This run uses the ASAP7 PDK with modified .lib files. The gates' delay, capacitance and power values were changed, so the results differ from those of the original ASAP7. The other PDK files (.lef, .gds, wire RC) are unchanged.

## config.mk

```make
export PLATFORM = asap7
export DESIGN_NAME = arith_share_arbiter_flat
export DESIGN_NICKNAME = d
export VERILOG_FILES = /design/src/rtl/arith_share_arbiter_if.sv /design/src/rtl/arith_share_arbiter.sv /design/src/flat_wrapper.sv
export SDC_FILE = /design/constraint.sdc
export NUM_CORES = 1
export LEC_CHECK = 0
export BUFFER_PORTS_ARGS = -buffer_cell BUFx2_ASAP7_75t_R
export CAP_MARGIN = 30
export CORE_AREA = 2 2 14.5 14.7
export CORNER = WC
export CTS_BUF_LIST = BUFx4_ASAP7_75t_R BUFx8_ASAP7_75t_R
export DETAILED_ROUTE_END_ITERATION = 8
export DIE_AREA = 0 0 16.5 16.7
export PLACE_DENSITY = 0.88
export SYNTH_ARGS = -nofsm -noshare
export SYNTH_HDL_FRONTEND = slang
export SYNTH_SLANG_ARGS = --single-unit
export WC_NLDM_LIB_FILES = /design/modified/asap7sc7p5t_AO_RVT_SS_nldm_211120.lib /design/modified/asap7sc7p5t_INVBUF_RVT_SS_nldm_220122.lib /design/modified/asap7sc7p5t_OA_RVT_SS_nldm_211120.lib /design/modified/asap7sc7p5t_SIMPLE_RVT_SS_nldm_211120.lib /design/modified/asap7sc7p5t_SEQ_RVT_SS_nldm_220123.lib
```

## constraint.sdc

```tcl
# times in ps, capacitances in fF
create_clock -name clk -period 600 [get_ports clk]
set_clock_uncertainty 20 [all_clocks]
set_input_delay 30 -clock clk [delete_from_list [all_inputs] [get_ports clk]]
set_output_delay 30 -clock clk [all_outputs]
set_load 1 [all_outputs]
```

## src/rtl/arith_share_arbiter_if.sv

```systemverilog
// rtl/arith_share_arbiter_if.sv - request/response bundle for the shared sum/product unit
interface arith_share_arbiter_if #(
    parameter int WIDTH = 8
);
    logic                   req0_valid;
    logic                   req0_ready;
    logic [WIDTH-1:0]       req0_a;
    logic [WIDTH-1:0]       req0_b;
    logic                   req1_valid;
    logic                   req1_ready;
    logic [WIDTH-1:0]       req1_a;
    logic [WIDTH-1:0]       req1_b;
    logic                   rsp_valid;
    logic                   rsp_ready;
    logic                   rsp_id;
    logic [WIDTH:0]         rsp_sum;
    logic [2*WIDTH-1:0]     rsp_product;
    logic                   busy;
    logic [15:0]            op_count;

    modport master (
        output req0_valid, req0_a, req0_b, req1_valid, req1_a, req1_b, rsp_ready,
        input  req0_ready, req1_ready, rsp_valid, rsp_id, rsp_sum, rsp_product, busy, op_count
    );

    modport slave (
        input  req0_valid, req0_a, req0_b, req1_valid, req1_a, req1_b, rsp_ready,
        output req0_ready, req1_ready, rsp_valid, rsp_id, rsp_sum, rsp_product, busy, op_count
    );
endinterface

```

## src/rtl/arith_share_arbiter.sv

```systemverilog
// rtl/arith_share_arbiter.sv - round-robin shared adder and shift-add multiplier
module arith_share_arbiter #(
    parameter int WIDTH = 8
) (
    input  logic                 clk,
    input  logic                 rst,
    arith_share_arbiter_if.slave bus
);
    localparam int CW = (WIDTH > 1) ? $clog2(WIDTH) : 1;

    typedef enum logic [1:0] {IDLE, MUL, DONE} state_t;

    state_t               state, state_next;
    logic                 ptr;
    logic [WIDTH-1:0]     a_q, b_q;
    logic [2*WIDTH-1:0]   acc, addend;
    logic [CW-1:0]        cnt;
    logic                 grant0, grant1, accept, mul_last, rsp_fire;
    logic [WIDTH-1:0]     sel_a, sel_b;
    logic                 id_q, valid_q;
    logic [WIDTH:0]       sum_q;
    logic [2*WIDTH-1:0]   prod_q;
    logic [15:0]          count_q;

    always_comb begin
        grant0     = 1'b0;
        grant1     = 1'b0;
        state_next = state;
        // With both valid, ptr picks the winner; a lone requester always wins.
        if (bus.req0_valid && (!bus.req1_valid || !ptr)) begin
            grant0 = 1'b1;
        end else if (bus.req1_valid) begin
            grant1 = 1'b1;
        end
        accept   = (state == IDLE) && (grant0 || grant1);
        mul_last = (state == MUL) && (cnt == CW'(WIDTH - 1));
        rsp_fire = (state == DONE) && bus.rsp_ready;
        sel_a    = grant1 ? bus.req1_a : bus.req0_a;
        sel_b    = grant1 ? bus.req1_b : bus.req0_b;
        addend   = b_q[cnt] ? ({{WIDTH{1'b0}}, a_q} << cnt) : '0;
        case (state)
            IDLE:    if (accept)   state_next = MUL;
            MUL:     if (mul_last) state_next = DONE;
            DONE:    if (rsp_fire) state_next = IDLE;
            default: state_next = IDLE;
        endcase
    end

    always_ff @(posedge clk) begin
        if (rst) begin
            state <= IDLE;
        end else begin
            state <= state_next;
        end
    end

    always_ff @(posedge clk) begin
        if (rst) begin
            ptr     <= 1'b0;
            a_q     <= '0;
            b_q     <= '0;
            acc     <= '0;
            cnt     <= '0;
            id_q    <= 1'b0;
            valid_q <= 1'b0;
            sum_q   <= '0;
            prod_q  <= '0;
            count_q <= '0;
        end else begin
            if (accept) begin
                a_q   <= sel_a;
                b_q   <= sel_b;
                id_q  <= grant1;
                sum_q <= {1'b0, sel_a} + {1'b0, sel_b};
                acc   <= '0;
                cnt   <= '0;
                ptr   <= !grant1;
            end
            if (state == MUL) begin
                acc <= acc + addend;
                cnt <= cnt + 1'b1;
                // The last partial product goes straight to the result register.
                if (mul_last) begin
                    prod_q  <= acc + addend;
                    valid_q <= 1'b1;
                end
            end
            if (rsp_fire) begin
                valid_q <= 1'b0;
                count_q <= count_q + 16'd1;
            end
        end
    end

    assign bus.req0_ready  = (state == IDLE) && grant0;
    assign bus.req1_ready  = (state == IDLE) && grant1;
    assign bus.rsp_valid   = valid_q;
    assign bus.rsp_id      = id_q;
    assign bus.rsp_sum     = sum_q;
    assign bus.rsp_product = prod_q;
    assign bus.busy        = (state != IDLE);
    assign bus.op_count    = count_q;
endmodule

```

## src/flat_wrapper.sv

```systemverilog
// flat-port wrapper written by rule: the top's interface ports become plain ports
module arith_share_arbiter_flat 
#(
    parameter int WIDTH = 8
)
  (clk, rst, bus_req0_valid, bus_req0_a, bus_req0_b, bus_req1_valid, bus_req1_a, bus_req1_b, bus_rsp_ready, bus_req0_ready, bus_req1_ready, bus_rsp_valid, bus_rsp_id, bus_rsp_sum, bus_rsp_product, bus_busy, bus_op_count);
  arith_share_arbiter_if #(.WIDTH(WIDTH)) bus_i ();
  input  logic clk;
  input  logic rst;
  input wire logic [$bits(bus_i.req0_valid)-1:0] bus_req0_valid;
  input wire logic [$bits(bus_i.req0_a)-1:0] bus_req0_a;
  input wire logic [$bits(bus_i.req0_b)-1:0] bus_req0_b;
  input wire logic [$bits(bus_i.req1_valid)-1:0] bus_req1_valid;
  input wire logic [$bits(bus_i.req1_a)-1:0] bus_req1_a;
  input wire logic [$bits(bus_i.req1_b)-1:0] bus_req1_b;
  input wire logic [$bits(bus_i.rsp_ready)-1:0] bus_rsp_ready;
  output wire logic [$bits(bus_i.req0_ready)-1:0] bus_req0_ready;
  output wire logic [$bits(bus_i.req1_ready)-1:0] bus_req1_ready;
  output wire logic [$bits(bus_i.rsp_valid)-1:0] bus_rsp_valid;
  output wire logic [$bits(bus_i.rsp_id)-1:0] bus_rsp_id;
  output wire logic [$bits(bus_i.rsp_sum)-1:0] bus_rsp_sum;
  output wire logic [$bits(bus_i.rsp_product)-1:0] bus_rsp_product;
  output wire logic [$bits(bus_i.busy)-1:0] bus_busy;
  output wire logic [$bits(bus_i.op_count)-1:0] bus_op_count;
  assign bus_i.req0_valid = bus_req0_valid;
  assign bus_i.req0_a = bus_req0_a;
  assign bus_i.req0_b = bus_req0_b;
  assign bus_i.req1_valid = bus_req1_valid;
  assign bus_i.req1_a = bus_req1_a;
  assign bus_i.req1_b = bus_req1_b;
  assign bus_i.rsp_ready = bus_rsp_ready;
  assign bus_req0_ready = bus_i.req0_ready;
  assign bus_req1_ready = bus_i.req1_ready;
  assign bus_rsp_valid = bus_i.rsp_valid;
  assign bus_rsp_id = bus_i.rsp_id;
  assign bus_rsp_sum = bus_i.rsp_sum;
  assign bus_rsp_product = bus_i.rsp_product;
  assign bus_busy = bus_i.busy;
  assign bus_op_count = bus_i.op_count;
  arith_share_arbiter #(.WIDTH(WIDTH)) u_core (.clk(clk), .rst(rst), .bus(bus_i));
endmodule
```

## asap7_excerpts/config.mk

```make
# From asap7/config.mk (excerpt)
# The design's config.mk overrides what is set with ?=.
export DONT_USE_CELLS          = *x1p*_ASAP7* *xp*_ASAP7*
export DONT_USE_CELLS          += SDF* ICG*
export IO_PLACER_H             ?= M4
export IO_PLACER_V             ?= M5
export PLACE_DENSITY ?= 0.60
export MIN_ROUTING_LAYER       ?= M2
export MIN_CLK_ROUTING_LAYER   ?= M4
export MAX_ROUTING_LAYER       ?= M7
```

## asap7_excerpts/tech.lef

```lef
# From asap7/lef/asap7_tech_1x_201209.lef (excerpt)
LAYER M2
  TYPE ROUTING ;
  DIRECTION HORIZONTAL ;
  WIDTH 0.018 ;
  PITCH 0.045 0.036 ;
END M2
LAYER M3
  TYPE ROUTING ;
  DIRECTION VERTICAL ;
  PITCH 0.036 ;
  WIDTH 0.018 ;
END M3
LAYER M4
  TYPE ROUTING ;
  DIRECTION HORIZONTAL ;
  PITCH 0.048 ;
  WIDTH 0.024 ;
END M4
LAYER M5
  TYPE ROUTING ;
  DIRECTION VERTICAL ;
  PITCH 0.048 ;
  WIDTH 0.024 ;
END M5
LAYER M6
  TYPE ROUTING ;
  DIRECTION HORIZONTAL ;
  PITCH 0.064 ;
  WIDTH 0.032 ;
END M6
LAYER M7
  TYPE ROUTING ;
  DIRECTION VERTICAL ;
  PITCH 0.064 ;
  WIDTH 0.032 ;
  TYPE ROUTING ;
  DIRECTION VERTICAL ;
END M7
# From asap7/lef/asap7sc7p5t_28_R_1x_220121a.lef (excerpt)
SITE asap7sc7p5t
  CLASS CORE ;
  SIZE 0.054 BY 0.270 ;
END asap7sc7p5t
```

## asap7_excerpts/setRC.tcl

```tcl
# From asap7/setRC.tcl (excerpt)
# kohm/um and fF/um, for estimates until the routed wires are extracted.
set_layer_rc -layer M2 -resistance 4.62311E-02 -capacitance 1.84542E-01
set_layer_rc -layer M3 -resistance 3.63251E-02 -capacitance 1.53955E-01
set_layer_rc -layer M4 -resistance 2.03083E-02 -capacitance 1.89434E-01
set_layer_rc -layer M5 -resistance 1.93005E-02 -capacitance 1.71593E-01
set_layer_rc -layer M6 -resistance 1.18619E-02 -capacitance 1.76146E-01
set_layer_rc -layer M7 -resistance 1.25311E-02 -capacitance 1.47030E-01
set_wire_rc -signal -resistance 3.23151E-02 -capacitance 1.73323E-01
set_wire_rc -clock -resistance 5.13971E-02 -capacitance 1.44549E-01
```

## asap7_excerpts/modified/cells.lib

```liberty
/* modified .lib: these are not the original PDK's values */
/* An excerpt, not the whole library; the values are the modified ones that the flow read. Cells:
   for some kinds of gate, the type with the most instances after synthesis of run 1. Some cells of
   the worst setup path after synthesis of run 1 are included. Delay tables are given for some arcs
   of that path, cut to the rows and columns near its slews and loads. Further tables are examples,
   with their first few index points only. Units and nominal conditions, the same in each file, are
   given once. Other cells, attributes and tables are omitted. */
/* /design/modified/asap7sc7p5t_AO_RVT_SS_nldm_211120.lib (modified) */
library (asap7sc7p5t_AO_RVT_SS_nldm_211120) {
  delay_model : table_lookup;
  capacitive_load_unit (1,ff);
  leakage_power_unit : "1pW";
  time_unit : "1ps";
  voltage_unit : "1V";
  input_threshold_pct_fall : 50;
  input_threshold_pct_rise : 50;
  nom_voltage : 0.63;
  output_threshold_pct_fall : 50;
  output_threshold_pct_rise : 50;
  slew_lower_threshold_pct_fall : 10;
  slew_lower_threshold_pct_rise : 10;
  slew_upper_threshold_pct_fall : 90;
  slew_upper_threshold_pct_rise : 90;
  lu_table_template (delay_template_7x7_x1) {
    variable_1 : input_net_transition;
    variable_2 : total_output_net_capacitance;
  }
  cell (AO21x1_ASAP7_75t_R) {
    area : 0.08748;
    leakage_power () {
      value : 1164.77;
    }
    pin (Y) {
      direction : output;
      function : "(A1 * A2) + (B)";
    }
    pin (A1) {
      direction : input;
      capacitance : 0.643132;
    }
    pin (A2) {
      direction : input;
      capacitance : 0.660315;
    }
    pin (B) {
      direction : input;
      capacitance : 0.661426;
    }
  }
  cell (AOI21x1_ASAP7_75t_R) {
    area : 0.11664;
    pin (Y) {
      direction : output;
      function : "(!A1 * !B) + (!A2 * !B)";
      timing () {
        related_pin : "A2";
        timing_sense : negative_unate;
        timing_type : combinational;
        cell_rise (delay_template_7x7_x1) {
          index_1 ("10, 20, 40, 80");
          index_2 ("0.72, 1.44");
          values ( \
            "11.3779, 14.6141", \
            "13.1755, 16.4107", \
            "15.9895, 19.738", \
            "19.7977, 24.4712" \
          );
        }
      }
    }
    pin (A1) {
      direction : input;
      capacitance : 1.28681;
    }
    pin (A2) {
      direction : input;
      capacitance : 1.10669;
    }
    pin (B) {
      direction : input;
      capacitance : 1.33294;
    }
  }
}
/* /design/modified/asap7sc7p5t_INVBUF_RVT_SS_nldm_220122.lib (modified) */
library (asap7sc7p5t_INVBUF_RVT_SS_nldm_211120) {
  lu_table_template (delay_template_7x7_x1) {
    variable_1 : input_net_transition;
    variable_2 : total_output_net_capacitance;
  }
  cell (BUFx2_ASAP7_75t_R) {
    area : 0.0729;
    leakage_power () {
      value : 1244.69;
    }
    pin (Y) {
      direction : output;
      function : "A";
      timing () {
        related_pin : "A";
        timing_sense : positive_unate;
        timing_type : combinational;
        cell_rise (delay_template_7x7_x1) {
          index_1 ("5, 10, 20");
          index_2 ("1.44, 2.88");
          values ( \
            "20.746, 25.2491", \
            "22.3586, 26.8818", \
            "25.4124, 29.8948" \
          );
        }
      }
    }
    pin (A) {
      direction : input;
      capacitance : 0.65845;
    }
  }
  cell (INVx1_ASAP7_75t_R) {
    area : 0.04374;
    leakage_power () {
      value : 325.293;
    }
    pin (Y) {
      direction : output;
      function : "!A";
      timing () {
        related_pin : "A";
        timing_sense : negative_unate;
        timing_type : combinational;
        cell_rise (delay_template_7x7_x1) {
          index_1 ("5, 10");
          index_2 ("0.72, 1.44, 2.88");
          values ( \
            "6.45842, 9.50515, 15.5212", \
            "7.60858, 10.6763, 16.6992" \
          );
        }
      }
    }
    pin (A) {
      direction : input;
      capacitance : 0.625067;
    }
  }
}
/* /design/modified/asap7sc7p5t_OA_RVT_SS_nldm_211120.lib (modified) */
library (asap7sc7p5t_OA_RVT_SS_nldm_211120) {
  lu_table_template (delay_template_7x7_x1) {
    variable_1 : input_net_transition;
    variable_2 : total_output_net_capacitance;
  }
  power_lut_template (power_template_7x7_x1) {
    variable_1 : input_transition_time;
    variable_2 : total_output_net_capacitance;
  }
  cell (OA211x2_ASAP7_75t_R) {
    area : 0.11664;
    leakage_power () {
      value : 1795.78;
    }
    pin (Y) {
      direction : output;
      function : "(A1 * B * C) + (A2 * B * C)";
      timing () {
        related_pin : "A1";
        timing_sense : positive_unate;
        timing_type : combinational;
        cell_rise (delay_template_7x7_x1) {
          index_1 ("5, 10");
          index_2 ("1.44, 2.88, 5.76");
          values ( \
            "27.9971, 32.8252, 40.9071", \
            "29.0238, 33.8401, 41.9318" \
          );
        }
      }
      internal_power () {
        related_pin : "C";
        when : "(!A1 * A2 * B)";
        rise_power (power_template_7x7_x1) {
          index_1 ("5, 10, 20");
          index_2 ("1.44, 2.88, 5.76");
          values ( \
            "0.154298, 0.158342, 0.164091", \
            "0.153573, 0.157628, 0.163431", \
            "0.152295, 0.156673, 0.162394" \
          );
        }
      }
    }
    pin (A1) {
      direction : input;
      capacitance : 0.488719;
    }
    pin (A2) {
      direction : input;
      capacitance : 0.519915;
    }
    pin (B) {
      direction : input;
      capacitance : 0.394137;
    }
    pin (C) {
      direction : input;
      capacitance : 0.405168;
    }
  }
}
/* /design/modified/asap7sc7p5t_SIMPLE_RVT_SS_nldm_211120.lib (modified) */
library (asap7sc7p5t_SIMPLE_RVT_SS_nldm_211120) {
  lu_table_template (delay_template_7x7_x1) {
    variable_1 : input_net_transition;
    variable_2 : total_output_net_capacitance;
  }
  power_lut_template (power_template_7x7_x1) {
    variable_1 : input_transition_time;
    variable_2 : total_output_net_capacitance;
  }
  cell (AND3x1_ASAP7_75t_R) {
    area : 0.08748;
    leakage_power () {
      value : 919.758;
    }
    pin (Y) {
      direction : output;
      function : "(A * B * C)";
      timing () {
        related_pin : "A";
        timing_sense : positive_unate;
        timing_type : combinational;
        cell_rise (delay_template_7x7_x1) {
          index_1 ("5, 10, 20");
          index_2 ("0.72, 1.44");
          values ( \
            "29.4503, 34.8078", \
            "30.562, 35.8879", \
            "33.1102, 38.4517" \
          );
        }
      }
    }
    pin (A) {
      direction : input;
      capacitance : 0.614508;
    }
    pin (B) {
      direction : input;
      capacitance : 0.572469;
    }
    pin (C) {
      direction : input;
      capacitance : 0.571584;
    }
  }
  cell (MAJx2_ASAP7_75t_R) {
    area : 0.13122;
    leakage_power () {
      value : 1695.11;
    }
    pin (Y) {
      direction : output;
      function : "(A * B) + (A * C) + (B * C)";
      timing () {
        related_pin : "A";
        timing_sense : positive_unate;
        timing_type : combinational;
        cell_rise (delay_template_7x7_x1) {
          index_1 ("5, 10, 20");
          index_2 ("1.44, 2.88, 5.76");
          values ( \
            "26.9535, 31.9596, 40.6286", \
            "28.2501, 33.2422, 41.9218", \
            "30.9676, 35.9488, 44.6119" \
          );
        }
      }
    }
    pin (A) {
      direction : input;
      capacitance : 0.594792;
    }
    pin (B) {
      direction : input;
      capacitance : 1.11947;
    }
    pin (C) {
      direction : input;
      capacitance : 0.944404;
    }
  }
  cell (NAND2x1_ASAP7_75t_R) {
    area : 0.08748;
    leakage_power () {
      value : 877.114;
    }
    pin (Y) {
      direction : output;
      function : "(!A) + (!B)";
      timing () {
        related_pin : "A";
        timing_sense : negative_unate;
        timing_type : combinational;
        cell_rise (delay_template_7x7_x1) {
          index_1 ("5, 10");
          index_2 ("0.72, 1.44");
          values ( \
            "11.775, 15.5087", \
            "13.0684, 16.8342" \
          );
        }
      }
    }
    pin (A) {
      direction : input;
      capacitance : 1.3781;
    }
    pin (B) {
      direction : input;
      capacitance : 1.37742;
    }
  }
  cell (NOR2x1_ASAP7_75t_R) {
    area : 0.08748;
    leakage_power () {
      value : 1041.45;
    }
    pin (Y) {
      direction : output;
      function : "(!A * !B)";
      timing () {
        related_pin : "A";
        timing_sense : negative_unate;
        timing_type : combinational;
        cell_rise (delay_template_7x7_x1) {
          index_1 ("5, 10, 20");
          index_2 ("0.72, 1.44");
          values ( \
            "14.6419, 19.5245", \
            "16.3556, 21.2745", \
            "19.3223, 24.2779" \
          );
        }
      }
    }
    pin (A) {
      direction : input;
      capacitance : 1.25987;
    }
    pin (B) {
      direction : input;
      capacitance : 1.28058;
    }
  }
  cell (OR2x2_ASAP7_75t_R) {
    area : 0.08748;
    pin (Y) {
      direction : output;
      function : "(A) + (B)";
      timing () {
        related_pin : "B";
        timing_sense : positive_unate;
        timing_type : combinational;
        cell_fall (delay_template_7x7_x1) {
          index_1 ("10, 20, 40, 80");
          index_2 ("1.44, 2.88, 5.76");
          values ( \
            "31.6551, 36.2505, 43.827", \
            "34.1395, 38.7457, 46.3237", \
            "39.6319, 44.2016, 51.7395", \
            "48.3396, 53.1139, 60.899" \
          );
        }
      }
    }
    pin (A) {
      direction : input;
      capacitance : 0.543989;
    }
    pin (B) {
      direction : input;
      capacitance : 0.559844;
    }
  }
  cell (OR3x1_ASAP7_75t_R) {
    area : 0.08748;
    leakage_power () {
      value : 913.322;
    }
    pin (Y) {
      direction : output;
      function : "(A) + (B) + (C)";
    }
    pin (A) {
      direction : input;
      capacitance : 0.631556;
    }
    pin (B) {
      direction : input;
      capacitance : 0.587538;
    }
    pin (C) {
      direction : input;
      capacitance : 0.588138;
    }
  }
  cell (OR4x1_ASAP7_75t_R) {
    area : 0.10206;
    pin (Y) {
      direction : output;
      function : "(A) + (B) + (C) + (D)";
      timing () {
        related_pin : "D";
        timing_sense : positive_unate;
        timing_type : combinational;
        cell_fall (delay_template_7x7_x1) {
          index_1 ("10, 20");
          index_2 ("1.44, 2.88");
          values ( \
            "56.5134, 65.3998", \
            "58.1002, 66.9838" \
          );
        }
      }
    }
    pin (A) {
      direction : input;
      capacitance : 0.637086;
    }
    pin (B) {
      direction : input;
      capacitance : 0.586362;
    }
    pin (C) {
      direction : input;
      capacitance : 0.581731;
    }
    pin (D) {
      direction : input;
      capacitance : 0.603688;
    }
  }
  cell (XNOR2x2_ASAP7_75t_R) {
    area : 0.16038;
    leakage_power () {
      value : 1541.58;
    }
    pin (Y) {
      direction : output;
      function : "(A * B) + (!A * !B)";
      timing () {
        related_pin : "A";
        timing_sense : positive_unate;
        timing_type : combinational;
        when : "B";
        cell_rise (delay_template_7x7_x1) {
          index_1 ("5, 10");
          index_2 ("1.44, 2.88");
          values ( \
            "23.2026, 27.4847", \
            "24.1656, 28.4491" \
          );
        }
      }
      internal_power () {
        related_pin : "B";
        when : "!A";
        rise_power (power_template_7x7_x1) {
          index_1 ("5, 10, 20");
          index_2 ("1.44, 2.88, 5.76");
          values ( \
            "0.432678, 0.438851, 0.444827", \
            "0.428719, 0.434762, 0.44076", \
            "0.424813, 0.430891, 0.43692" \
          );
        }
      }
    }
    pin (A) {
      direction : input;
      capacitance : 0.893169;
    }
    pin (B) {
      direction : input;
      capacitance : 0.850203;
    }
  }
}
/* /design/modified/asap7sc7p5t_SEQ_RVT_SS_nldm_220123.lib (modified) */
library (asap7sc7p5t_SEQ_RVT_SS_nldm_220123) {
  lu_table_template (delay_template_7x7) {
    variable_1 : input_net_transition;
    variable_2 : total_output_net_capacitance;
  }
  power_lut_template (passive_power_template_7x1) {
    variable_1 : input_transition_time;
  }
  cell (DFFHQNx1_ASAP7_75t_R) {
    area : 0.2916;
    leakage_power () {
      value : 1794.5;
    }
    pin (QN) {
      direction : output;
      function : "IQN";
      timing () {
        related_pin : "CLK";
        timing_sense : non_unate;
        timing_type : rising_edge;
        cell_fall (delay_template_7x7) {
          index_1 ("5, 10, 20");
          index_2 ("2.88, 5.76");
          values ( \
            "64.1339, 77.652", \
            "65.4273, 78.9492", \
            "67.9899, 81.5172" \
          );
        }
      }
    }
    pin (CLK) {
      direction : input;
      capacitance : 0.620827;
      internal_power () {
        when : "(!D * !QN)";
        fall_power (passive_power_template_7x1) {
          index_1 ("5, 10, 20");
          values ( \
            "0.609258, 0.606419, 0.600888" \
          );
        }
      }
    }
    pin (D) {
      direction : input;
      capacitance : 0.729369;
    }
    ff (IQN,IQNN) {
      clocked_on : "CLK";
      next_state : "!D";
    }
  }
}
```

Results with the modified .lib:
# Use of the excerpt's cells after synthesis of run 1
[synth_cell_usage]
columns = ["cell_type", "count", "area_um2"]
rows = [
  ["INVx1", 92, 4.024],
  ["DFFHQNx1", 81, 23.620],
  ["OR3x1", 51, 4.461],
  ["OA211x2", 49, 5.715],
  ["AND3x1", 46, 4.024],
  ["NAND2x1", 43, 3.762],
  ["BUFx2", 35, 2.552],
  ["NOR2x1", 32, 2.799],
  ["XNOR2x2", 31, 4.972],
  ["AO21x1", 27, 2.362],
  ["OR2x2", 27, 2.362],
  ["AOI21x1", 20, 2.333],
  ["MAJx2", 14, 1.837],
  ["OR4x1", 7, 0.714],
  ["other types (22)", 152, 18.415],
  ["total", 707, 83.952],
]

# Slew, load and delay along the worst setup path after synthesis of run 1
# No wires, ideal clock.
[synth_path_start]
path_type = "register to register"
launch_clock_arrival_ps = 0.0
[synth_path_arcs]
columns = ["cell_type", "arc", "edge_in_out", "input_slew_ps", "fanout", "load_cap_fF", "cell_delay_ps"]
rows = [
  ["DFFHQNx1", "CLK -> QN", "rise -> fall", 0.0, 4, 3.21, 64.4],
  ["OR3x1", "B -> Y", "fall -> fall", 41.2, 1, 0.60, 43.4],
  ["OR4x1", "D -> Y", "fall -> fall", 15.7, 4, 2.86, 66.2],
  ["OR3x1", "C -> Y", "fall -> fall", 39.0, 4, 2.86, 56.5],
  ["OR3x1", "C -> Y", "fall -> fall", 34.9, 3, 2.50, 53.8],
  ["OR2x2", "B -> Y", "fall -> fall", 31.9, 4, 2.86, 41.9],
  ["OR3x1", "C -> Y", "fall -> fall", 21.8, 4, 2.86, 53.7],
  ["OR3x1", "C -> Y", "fall -> fall", 34.9, 4, 2.86, 55.8],
  ["OR3x1", "C -> Y", "fall -> fall", 34.9, 4, 2.86, 55.8],
  ["OR3x1", "C -> Y", "fall -> fall", 34.9, 1, 1.10, 45.7],
  ["AOI21x1", "A2 -> Y", "fall -> rise", 20.1, 1, 0.73, 13.2],
]
[synth_capture]
arrival_ps = 550.4
required_ps = 558.7
slack_ps = 8.3

Results with the modified .lib:
==> results.md, run 1 <==
- In this run the tool buffered the top-level ports with 82 buffer cells.
- After synthesis, the share of flip-flops with an asynchronous set or reset is 0%.
- The portion of the clock cycle consumed by the worst path in the final layout is 97.9%.
- The total clock buffers created by CTS is 9.
- The HPWL reported at the end of detailed placement is 1360 um.
- The total die area is 276 um2.
- The slew at the pin closest to its max-slew limit is 241 ps.
- The flip-flop and latch count after synthesis is 81.
- The number of resized instances in the post-cts repair step is 0.
- The total internal power is 257 uW.
- Before antenna repair, the detailed router went through 4 iterations.
- The synthesized netlist contains 36 unique library cells.
- At the worst endpoint, the arrival time is 644 ps.
- The share of the Yosys chip area taken by registers is 28.1%.
- The number of nets in the layout is 844.
- The reg2reg setup slack is 13 ps.
- The overall die height is 16.7 um.
- TritonCTS built the clock tree.
- The count of standard-cell rows is 46.
- The via count of the first global-routing pass is 5900.
- The number of levels in the clock H-tree is 3.
- The number of antenna diodes in the final layout is 0.
- The worst supply voltage drop on vdd is 0.00177 V.
- For the finished layout, the period the worst path requires is 587 ps.
- The area taken by multi-input logic gates is 53.7 um2.
- Of the cells placed in the final design, the portion with a size suffix greater than 1 is 41.9%.
- For this run, the number of Yosys warnings is 1.
- In this run switching power makes up 29.6% of total power.
- The per-cell via count in the routed design is 7.39.
- The share of total power dissipated in combinational logic is 25.3%.
- Routability-driven placement finished with a final weighted congestion of 0.595.
- Fill cells in the final layout number 794.
- The count of pins over their slew limit came to 0.
- Across the whole layout, storage elements account for 23.6 um2.
- The setup path with the least slack is of type reg2reg.
- After synthesis the cells add up to 84.0 um2.
- Entering global routing, the biggest net connects 58 pins.
- The slowest stage of the critical path is the DFFHQNx1_ASAP7_75t_R cell.
- The all-layer global routing usage is 7.75%.
- The most numerous cell type found on the critical path is OR3x1_ASAP7_75t_R.
- Along the worst path, the maximum fanout reaches 4.
- For this run, design rule violations remaining after detail routing come to 0.
- Clock tree synthesis found a total of 81 sinks.
- The area inside the core boundary is 154 um2.
- The class of the worst hold path is in2reg.
- The switching power of the nets is 108 uW.
- For this configuration, the core starts out at a cell density of 54.4%.
- For this run, the leading register cell type out of synthesis is DFFHQNx1_ASAP7_75t_R.
- The instance count of the mapped netlist is 707.
- STA puts the critical path data required time at 656 ps.
- The share of total power dissipated in sequential elements is 50.3%.
- The run finished with clean final reports.
- The largest stage delay on the critical path is 73 ps.
- The total leakage power is 0.815 uW.
- The violation count after the first detailed-route iteration is 199.
- The maximum achievable frequency is 1700 MHz.
- The maximum buffer depth of the clock tree is 2.
- The number of primary I/O pins is 83.
- Including well taps, the total number of placed cells is 862.
- Of the total power, the clock network draws 24.4%.
- After clock tree synthesis, the clock-pin slew on the worst setup and hold paths is 42 ps.
- STA classifies the critical path startpoint as a flop.
- Measured along the x axis, the die boundary spans 16.5 um.
- The finished layout holds 902 standard cells, fillers aside.
- For this run the aggregate overflow at the end of global routing stands at 0.
- The signal on the critical path passes through OR3x1 -> OR4x1 -> OR3x1 -> OR3x1 -> OR2x2 -> OR3x1 -> OR3x1 -> OR3x1 -> OR3x1 -> AOI21x1.
- Across the run, the number of max-cap violations was 0.
- The total wirelength of the detailed-routed design is 1780 um.
- The number of setup violations in the final report is 0.
- The first global-routing pass estimated 2820 um of wire.
- The sort of element at the end of the critical path is a flop.
- The tightest hold margin is 6.55 ps.
- Summing over every cut layer, the via total after detailed routing is 6668.
- The post-detailed-route count of antenna-violating nets is 0.
- The final routed wire length divided by cell count is 1.97 um.
- The number of nets in the synthesized netlist is 746.
- The total count of hold-check failures in the final report is 0.
- The clock latency reported for the late side of the worst-skew pair is 87 ps.
- The root buffer cell is BUFx4_ASAP7_75t_R.
- In this run the power density over the cells is 3850 mW/mm2.
- The area added between synthesis and finish is 13.3%.
- Averaged over all synthesized cells, the footprint is 0.119 um2.
- The tightest slew margin relative to the limit is 24.7%.
[what timing repair did]
action,CTS,global route
endpoints found under the setup margin,0,1
endpoints found under the hold margin,30,0
hold buffers,22,0
setup buffers,0,2
[placed cells by master, fill, tap and decap left out, types with 6 or more instances in the layout]
master,instances
AO32x1_ASAP7_75t_R,11
OR3x1_ASAP7_75t_R,51
AND4x1_ASAP7_75t_R,6
AO21x1_ASAP7_75t_R,27
XNOR2x2_ASAP7_75t_R,31
NOR3x1_ASAP7_75t_R,7
NOR2x1_ASAP7_75t_R,32
OA21x2_ASAP7_75t_R,38
NAND2x1_ASAP7_75t_R,43
BUFx4_ASAP7_75t_R,9
INVx1_ASAP7_75t_R,93
XOR2x2_ASAP7_75t_R,7
MAJx2_ASAP7_75t_R,14
AND3x1_ASAP7_75t_R,46
OAI21x1_ASAP7_75t_R,26
OR4x1_ASAP7_75t_R,7
AOI21x1_ASAP7_75t_R,20
OR2x2_ASAP7_75t_R,27
DFFHQNx1_ASAP7_75t_R,81
BUFx2_ASAP7_75t_R,120
AO221x1_ASAP7_75t_R,6
AND2x2_ASAP7_75t_R,26
OA211x2_ASAP7_75t_R,49
[sequential cells by signal, summed over array words and instances (netlist names)]
name,flops
u_core.a_q,8
u_core.acc,16
u_core.b_q,8
u_core.bus.op_count,16
u_core.bus.rsp_id,1
u_core.bus.rsp_product,16
u_core.bus.rsp_sum,9
u_core.bus.rsp_valid,1
u_core.cnt,3
u_core.ptr,1
u_core.state,2
[metal layers]
layer,routed length (um),global-route usage (%)
M5,35,1.93
M2,642,16.9
M3,870,15.5
M4,231,3.29
M6,0,0
M7,0,0
[cell usage after synthesis (7+ instances only)]
library cell / n / area share, %
DFFHQNx1_ASAP7_75t_R: 81 / 28
OA211x2_ASAP7_75t_R: 49 / 6.8
OR4x1_ASAP7_75t_R: 7 / 0.85
NAND2x1_ASAP7_75t_R: 43 / 4.5
AND2x2_ASAP7_75t_R: 26 / 2.7
BUFx2_ASAP7_75t_R: 35 / 3.0
AO32x1_ASAP7_75t_R: 11 / 1.5
MAJx2_ASAP7_75t_R: 14 / 2.2
AND3x1_ASAP7_75t_R: 46 / 4.8
INVx1_ASAP7_75t_R: 92 / 4.8
OAI21x1_ASAP7_75t_R: 26 / 3.6
NOR3x1_ASAP7_75t_R: 7 / 1.3
AOI21x1_ASAP7_75t_R: 20 / 2.8
XOR2x2_ASAP7_75t_R: 7 / 1.3
OR2x2_ASAP7_75t_R: 27 / 2.8
OR3x1_ASAP7_75t_R: 51 / 5.3
XNOR2x2_ASAP7_75t_R: 31 / 5.9
NOR2x1_ASAP7_75t_R: 32 / 3.3
OA21x2_ASAP7_75t_R: 38 / 4.6
AO21x1_ASAP7_75t_R: 27 / 2.8
[area by class of cell]
cell class / count / area share (%)
inverters: 92 / 4.23
flip-flops and latches: 81 / 24.8
clock buffers: 9 / 0.966
multi-input cells: 498 / 56.4
well taps: 92 / 2.82
clock inverters: 7 / 1.10
repair buffers: 123 / 9.60
[final timing paths]
path / startpoint / end / depth (start not counted)
setup / recovery: u_core.bus.op_count[2] / u_core.bus.op_count[15] / 10
hold / removal: bus_req1_b[0] / u_core.b_q[0] / 4
setup reg to reg: u_core.bus.op_count[2] / u_core.bus.op_count[15] / 10
hold reg to reg: u_core.acc[13] / u_core.acc[13] / 1
[power groups by stage]
stage / clock network, uW / registers (uW) / logic, uW
after global placement: 0 / 191 / 89.2
after detailed placement: 0 / 191 / 89.8
final: 89.3 / 184 / 92.5
after CTS: 90.4 / 184 / 92.1
after floorplan: 0 / 191 / 77.7
after global routing: 94.5 / 185 / 96.1
[metrics by stage]
step	total power, uW	utilization, %	instance area, um2	TNS, ps	worst slack, ps
3_5_place_dp	281	59.2	91.4	0	13.0
6_report	366	61.6	95.1	0	12.8
3_3_place_gp	281	59.2	91.4	0	24.0
2_1_floorplan	269	-	84.0	0	8.31
4_1_cts	367	61.6	94.9	0	12.6
5_1_grt	375	61.6	95.1	-1.54	-1.54
[critical path: cells and delay by family (launching register included)]
| kind | cells | cell delay, ps |
|---|---|---|
| DFF | 1 | 73 |
| AOI/OAI and AO/OA | 1 | 14 |
| and+or+nand+nor | 9 | 468 |
[kinds of logic (layout without fill, tap and decap cells)]
family / count (synthesis) / after routing / synth area share, %
compound gates: 194 / 194 / 26.9
flops: 81 / 81 / 28.1
fa+ha+maj: 16 / 16 / 2.67
xor+xnor: 38 / 38 / 7.26
buf+inv: 128 / 231 / 7.94
simple gates: 250 / 250 / 27.1
Note: power is estimated with default switching activity, not from simulation.
==> run 2, diff against run 1 <==
--- a/config.mk
+++ b/config.mk
@@ -5,6 +5,7 @@
 export SDC_FILE = /design/constraint.sdc
 export NUM_CORES = 1
 export LEC_CHECK = 0
+export ABC_AREA = 1
 export BUFFER_PORTS_ARGS = -buffer_cell BUFx2_ASAP7_75t_R
 export CAP_MARGIN = 30
 export CORE_AREA = 2 2 14.5 14.7
@@ -12,7 +13,7 @@
 export CTS_BUF_LIST = BUFx4_ASAP7_75t_R BUFx8_ASAP7_75t_R
 export DETAILED_ROUTE_END_ITERATION = 8
 export DIE_AREA = 0 0 16.5 16.7
-export PLACE_DENSITY = 0.88
+export PLACE_DENSITY = 0.86
 export SYNTH_ARGS = -nofsm -noshare
 export SYNTH_HDL_FRONTEND = slang
 export SYNTH_SLANG_ARGS = --single-unit
Results with the modified .lib:
==> run 2 against run 1 <==
Sequential power about the same. Die area unchanged. Sequential share of layout area increased by 0.36 points. Register-to-register slack better by 48 ps. Clock power shrank 11%. Utilization down 0.89 points.
==> results.md, run 2 <==
- The flow ran to the end, and the final reports show no timing, DRC or antenna violations.
- The total M3 wirelength after detailed routing is 851 um (-2.2%).
- The number of setup violations in the final report came to 0 (unchanged).
- The arrival time reported for the critical path endpoint is 588 ps (-55 ps).
- The remaining global-route overflow was 0 (unchanged).
- Sorting the synthesized cells by area gives the leading types as DFFHQNx1_ASAP7_75t_R 29%, AOI21x1_ASAP7_75t_R 10%, XOR2x2_ASAP7_75t_R 6.3%.
- The cell area after synthesis is 82.0 um2 (-2.4%).
- The overall die height is 16.7 um (unchanged).
- The maximum fanout count along the critical path is 18 (+14).
- The count of unique library cells instantiated by Yosys came to 43 (+19%).
- In the synthesized netlist, the cells that appear most often are 111 x INVx1_ASAP7_75t_R, 81 x DFFHQNx1_ASAP7_75t_R, 70 x AOI21x1_ASAP7_75t_R, 56 x AO21x1_ASAP7_75t_R, 49 x AND2x2_ASAP7_75t_R.
- The violation count after the first detailed-route iteration was 147 (-26%).
- The pre-CTS worst setup slack is 66.7 ps (+53.6 ps).
- The final routed wire length divided by cell count is 1.87 um (-5.4%).
- In this run the clock root is driven by a BUFx4_ASAP7_75t_R.
- The top cell type by total area after synthesis is DFFHQNx1_ASAP7_75t_R.
- The time the final worst path needs with I/O delays and setup is 539 ps (-48.3 ps).
- The number of levels in the clock H-tree is 3 (unchanged).
- The slowest stage cell on the critical path is DFFHQNx1_ASAP7_75t_R.
- For this run, the leading register cell type out of synthesis is DFFHQNx1_ASAP7_75t_R.
- The average cell area after synthesis came to 0.118 um2 (-0.82%).
- The total wirelength of the detailed-routed design is 1710 um (-3.7%).
- The wire length of the first global-routing pass is 2800 um (-0.82%).
- The hold-critical path depth is 5 (+1).
- Leaving out fill and tap cells, the most frequent cell in the layout is BUFx2_ASAP7_75t_R.
- The maximum achievable frequency is 1860 MHz (+9.0%).
- The flip-flop and latch count after synthesis is 81 (unchanged).
- The M2 layer wirelength in the final routing was 643 um (+0.16%).
- The number of vias in the routed layout is 6266 (-6.0%).
- The number of nets in the layout is 860 (+1.9%).
- The initial core utilization is 53.1% (-1.3 points).
- Setup repair after global routing left no endpoint under its margin.
- The required time at the endpoint of the critical path was 649 ps (-7 ps).
- The total M4 wirelength after detailed routing is 173 um (-25%).
- The sort of element at the end of the critical path is a flop.
- In this run the worst hold path is classified as in2reg.
- The power density relative to cell area is 3910 mW/mm2 (+1.6%).
- The final design area excluding fillers is 93.7 um2 (-1.4%).
- The final weighted congestion in routability-driven placement is 0.595 (about the same).
- The signal on the critical path passes through INVx5 -> NAND2x2 -> OAI22x1 -> OAI21x1 -> BUFx2 -> AOI22x1 -> XOR2x2 -> AND2x4 -> NAND2x1 -> OAI21x1 -> NAND2x1 -> AOI21x1 -> NOR2x1 -> AOI21x1.
- The DRC violations left is 0 (unchanged).
- The total die area is 276 um2 (unchanged).
- The worst setup path is launched from a flop.
- TritonCTS built the clock tree.
- The start of the worst register-to-register path is u_core.cnt[0].
- The tightest slew margin relative to the limit came to 40.0% (+15 points).
- The net count after synthesis came to 735 (-1.5%).
- The number of primary I/O pins is 83 (unchanged).
- The largest net degree at the start of global routing was 28 (-52%).
- The area added between synthesis and finish is 14.3%.
- The largest stage delay on the critical path came to 82 ps (+9 ps).
- The HPWL reported at the end of detailed placement is 1300 um (-4.8%).
- The instance count of the mapped netlist is 696 (-1.6%).
- The sequential fraction of the synthesis area was 28.8% (+0.68 points).
- The per-cell via count in the routed design is 6.83 (-7.7%).
- The number of resized instances in the post-cts repair step came to 0 (unchanged).
- Yosys instantiated no cell more often than INVx1_ASAP7_75t_R.
- The number of clock sinks seen by CTS was 81 (unchanged).
- The tightest hold margin is 7.16 ps (+0.614 ps).
- The total clock buffers created by CTS is 9 (unchanged).
- The total leakage power is 0.787 uW (-3.5%).
- The number of max-cap violations is 0 (unchanged).
- The portion of the clock cycle consumed by the worst path in the final layout came to 89.8% (-8.1 points).
- The maximum buffer depth of the clock tree was 2 (unchanged).
- The post-detailed-route count of antenna-violating nets is 0 (unchanged).
- The worst supply voltage drop on vdd came to 0.00131 V (-26%).
- The floorplan die width is 16.5 um (unchanged).
- The area share of the largest cell type after synthesis came to 28.8% (+0.68 points).
- The area inside the core boundary is 154 um2 (unchanged).
- The slew at the pin closest to its max-slew limit came to 192 ps (-48.8 ps).
- The count of input and output buffers is 82 (unchanged).
- The worst hold path terminates at u_core.b_q[2].
- The clock-pin slew reported for the worst setup and hold paths after clock tree synthesis was 39 ps (-3 ps).
- The antenna diode count was 0 (unchanged).
- The total count of hold-check failures in the final report is 0 (unchanged).
- The via count of the first global-routing pass came to 5811 (-1.5%).
- Signal routing reaches up to M5.
- The count of pins over their slew limit was 0 (unchanged).
- The setup slack of the critical path after layout is 61.1 ps (+48.3 ps).
- The share of layout cells above drive strength 1 is 38.6% (-3.2 points).
- The critical path start-end classification is reg2reg.
- The worst-case reg-to-reg path depth was 14 (+4).
- The clock latency reported for the late side of the worst-skew pair came to 86 ps (about the same).
- The reg2reg setup slack was 61 ps (+48 ps).
- The all-layer global routing usage is 7.70% (-0.047 points).
- The post-synthesis async set-or-reset flop share is 0% (unchanged).
- The capture point of the worst reg-to-reg path is u_core.bus.rsp_product[15].
- The top cell types in the final layout, fill and taps aside, are 145 x BUFx2_ASAP7_75t_R, 113 x INVx1_ASAP7_75t_R, 81 x DFFHQNx1_ASAP7_75t_R, 70 x AOI21x1_ASAP7_75t_R, 56 x AO21x1_ASAP7_75t_R.
- The post-route setup TNS is 0 ps (unchanged).
- The instance area at placement is 88.7 um2 (-3.0%).
- The count of standard-cell rows is 46 (unchanged).
- The count of warnings emitted by yosys is 1 (unchanged).
- The critical hold path startpoint is bus_req0_b[2].
- The number of iterations in the first detailed-routing pass is 4 (unchanged).
[run 2: cell types whose count changed after synthesis, moves of 9 or more]
cell	previous run	this run
OA21x2_ASAP7_75t_R	38	47
BUFx2_ASAP7_75t_R	35	24
XNOR2x2_ASAP7_75t_R	31	3
AO21x1_ASAP7_75t_R	27	56
AND2x2_ASAP7_75t_R	26	49
OA211x2_ASAP7_75t_R	49	8
INVx1_ASAP7_75t_R	92	111
AND3x1_ASAP7_75t_R	46	23
XOR2x2_ASAP7_75t_R	7	32
OR2x2_ASAP7_75t_R	27	3
AOI21x1_ASAP7_75t_R	20	70
OAI21x1_ASAP7_75t_R	26	36
OR3x1_ASAP7_75t_R	51	17
MAJx2_ASAP7_75t_R	14	2
[run 2: critical path, delay by kind of cell, from the launching register on]
kind	cells	cell delay, ps
AO/OA/AOI/OAI	6	162
XOR/XNOR	1	50
buffers and inverters	2	92
flip-flops	1	82
AND/OR/NAND/NOR	5	114
[run 2: layout make-up]
cell class,instances,area [um2]
Tap cell,92,2.68
Fill cell,775,60.5
Timing Repair Buffer,146,10.7
Clock inverter,7,0.423
Clock buffer,9,0.919
Inverter,116,5.23
Sequential cell,81,23.6
Multi-Input combinational cell,467,50.2
[run 2: worst max path at each step]
stage	from	slack [ps]	endpoint
after floorplan	u_core.ptr	120	u_core.bus.rsp_sum[6]
after global placement	u_core.cnt[0]	75	u_core.bus.rsp_product[15]
after detailed placement	u_core.cnt[0]	67	u_core.bus.rsp_product[15]
after CTS	u_core.cnt[0]	63	u_core.bus.rsp_product[15]
after global routing	u_core.cnt[0]	43	u_core.bus.rsp_product[15]
final	u_core.cnt[0]	61	u_core.bus.rsp_product[15]
[run 2: metal layers]
layer | vias to the layer above | GRT usage, %
M4 | 65 | 3.24
M2 | 3348 | 16.6
M7 | - | 0
M6 | 0 | 0
M5 | 0 | 1.73
M1 | 2527 | -
M3 | 326 | 15.7
[run 2: cell families (layout without fill, tap and decap cells)]
| logic type | after synthesis | in the layout | synth area share [%] |
|---|---|---|---|
| AOI/OAI and AO/OA | 242 | 242 | 32.9 |
| and+or+nand+nor | 185 | 185 | 20.5 |
| buffers and inverters | 148 | 278 | 9.96 |
| DFF | 81 | 81 | 28.8 |
| xor gates and xnor gates | 36 | 36 | 7.06 |
| adders and majority gates | 4 | 4 | 0.818 |
[run 2: stage by stage]
| stage | instances | power (uW) | util [%] |
|---|---|---|---|
| CTS | 915 | 366 | 60.6 |
| detailed placement | 851 | 288 | 57.5 |
| global route | 918 | 376 | 60.8 |
| global placement | 851 | 287 | 57.5 |
| finish | 918 | 367 | 60.8 |
| floorplan | 696 | 276 | - |
[run 2: what timing repair did]
action,CTS,global route
hold endpoints to repair,24,2
setup buffers,0,0
hold buffers,48,3
endpoints found under the setup margin,0,0
[run 2: power breakdown]
| part | total (uW) | switching (uW) | leakage (uW) | internal [uW] |
|---|---|---|---|---|
| combinational | 101 | 52.7 | 0.653 | 47.6 |
| sequential | 186 | 5.09 | 0.121 | 181 |
| clock | 79.7 | 54.4 | 0.0122 | 25.3 |
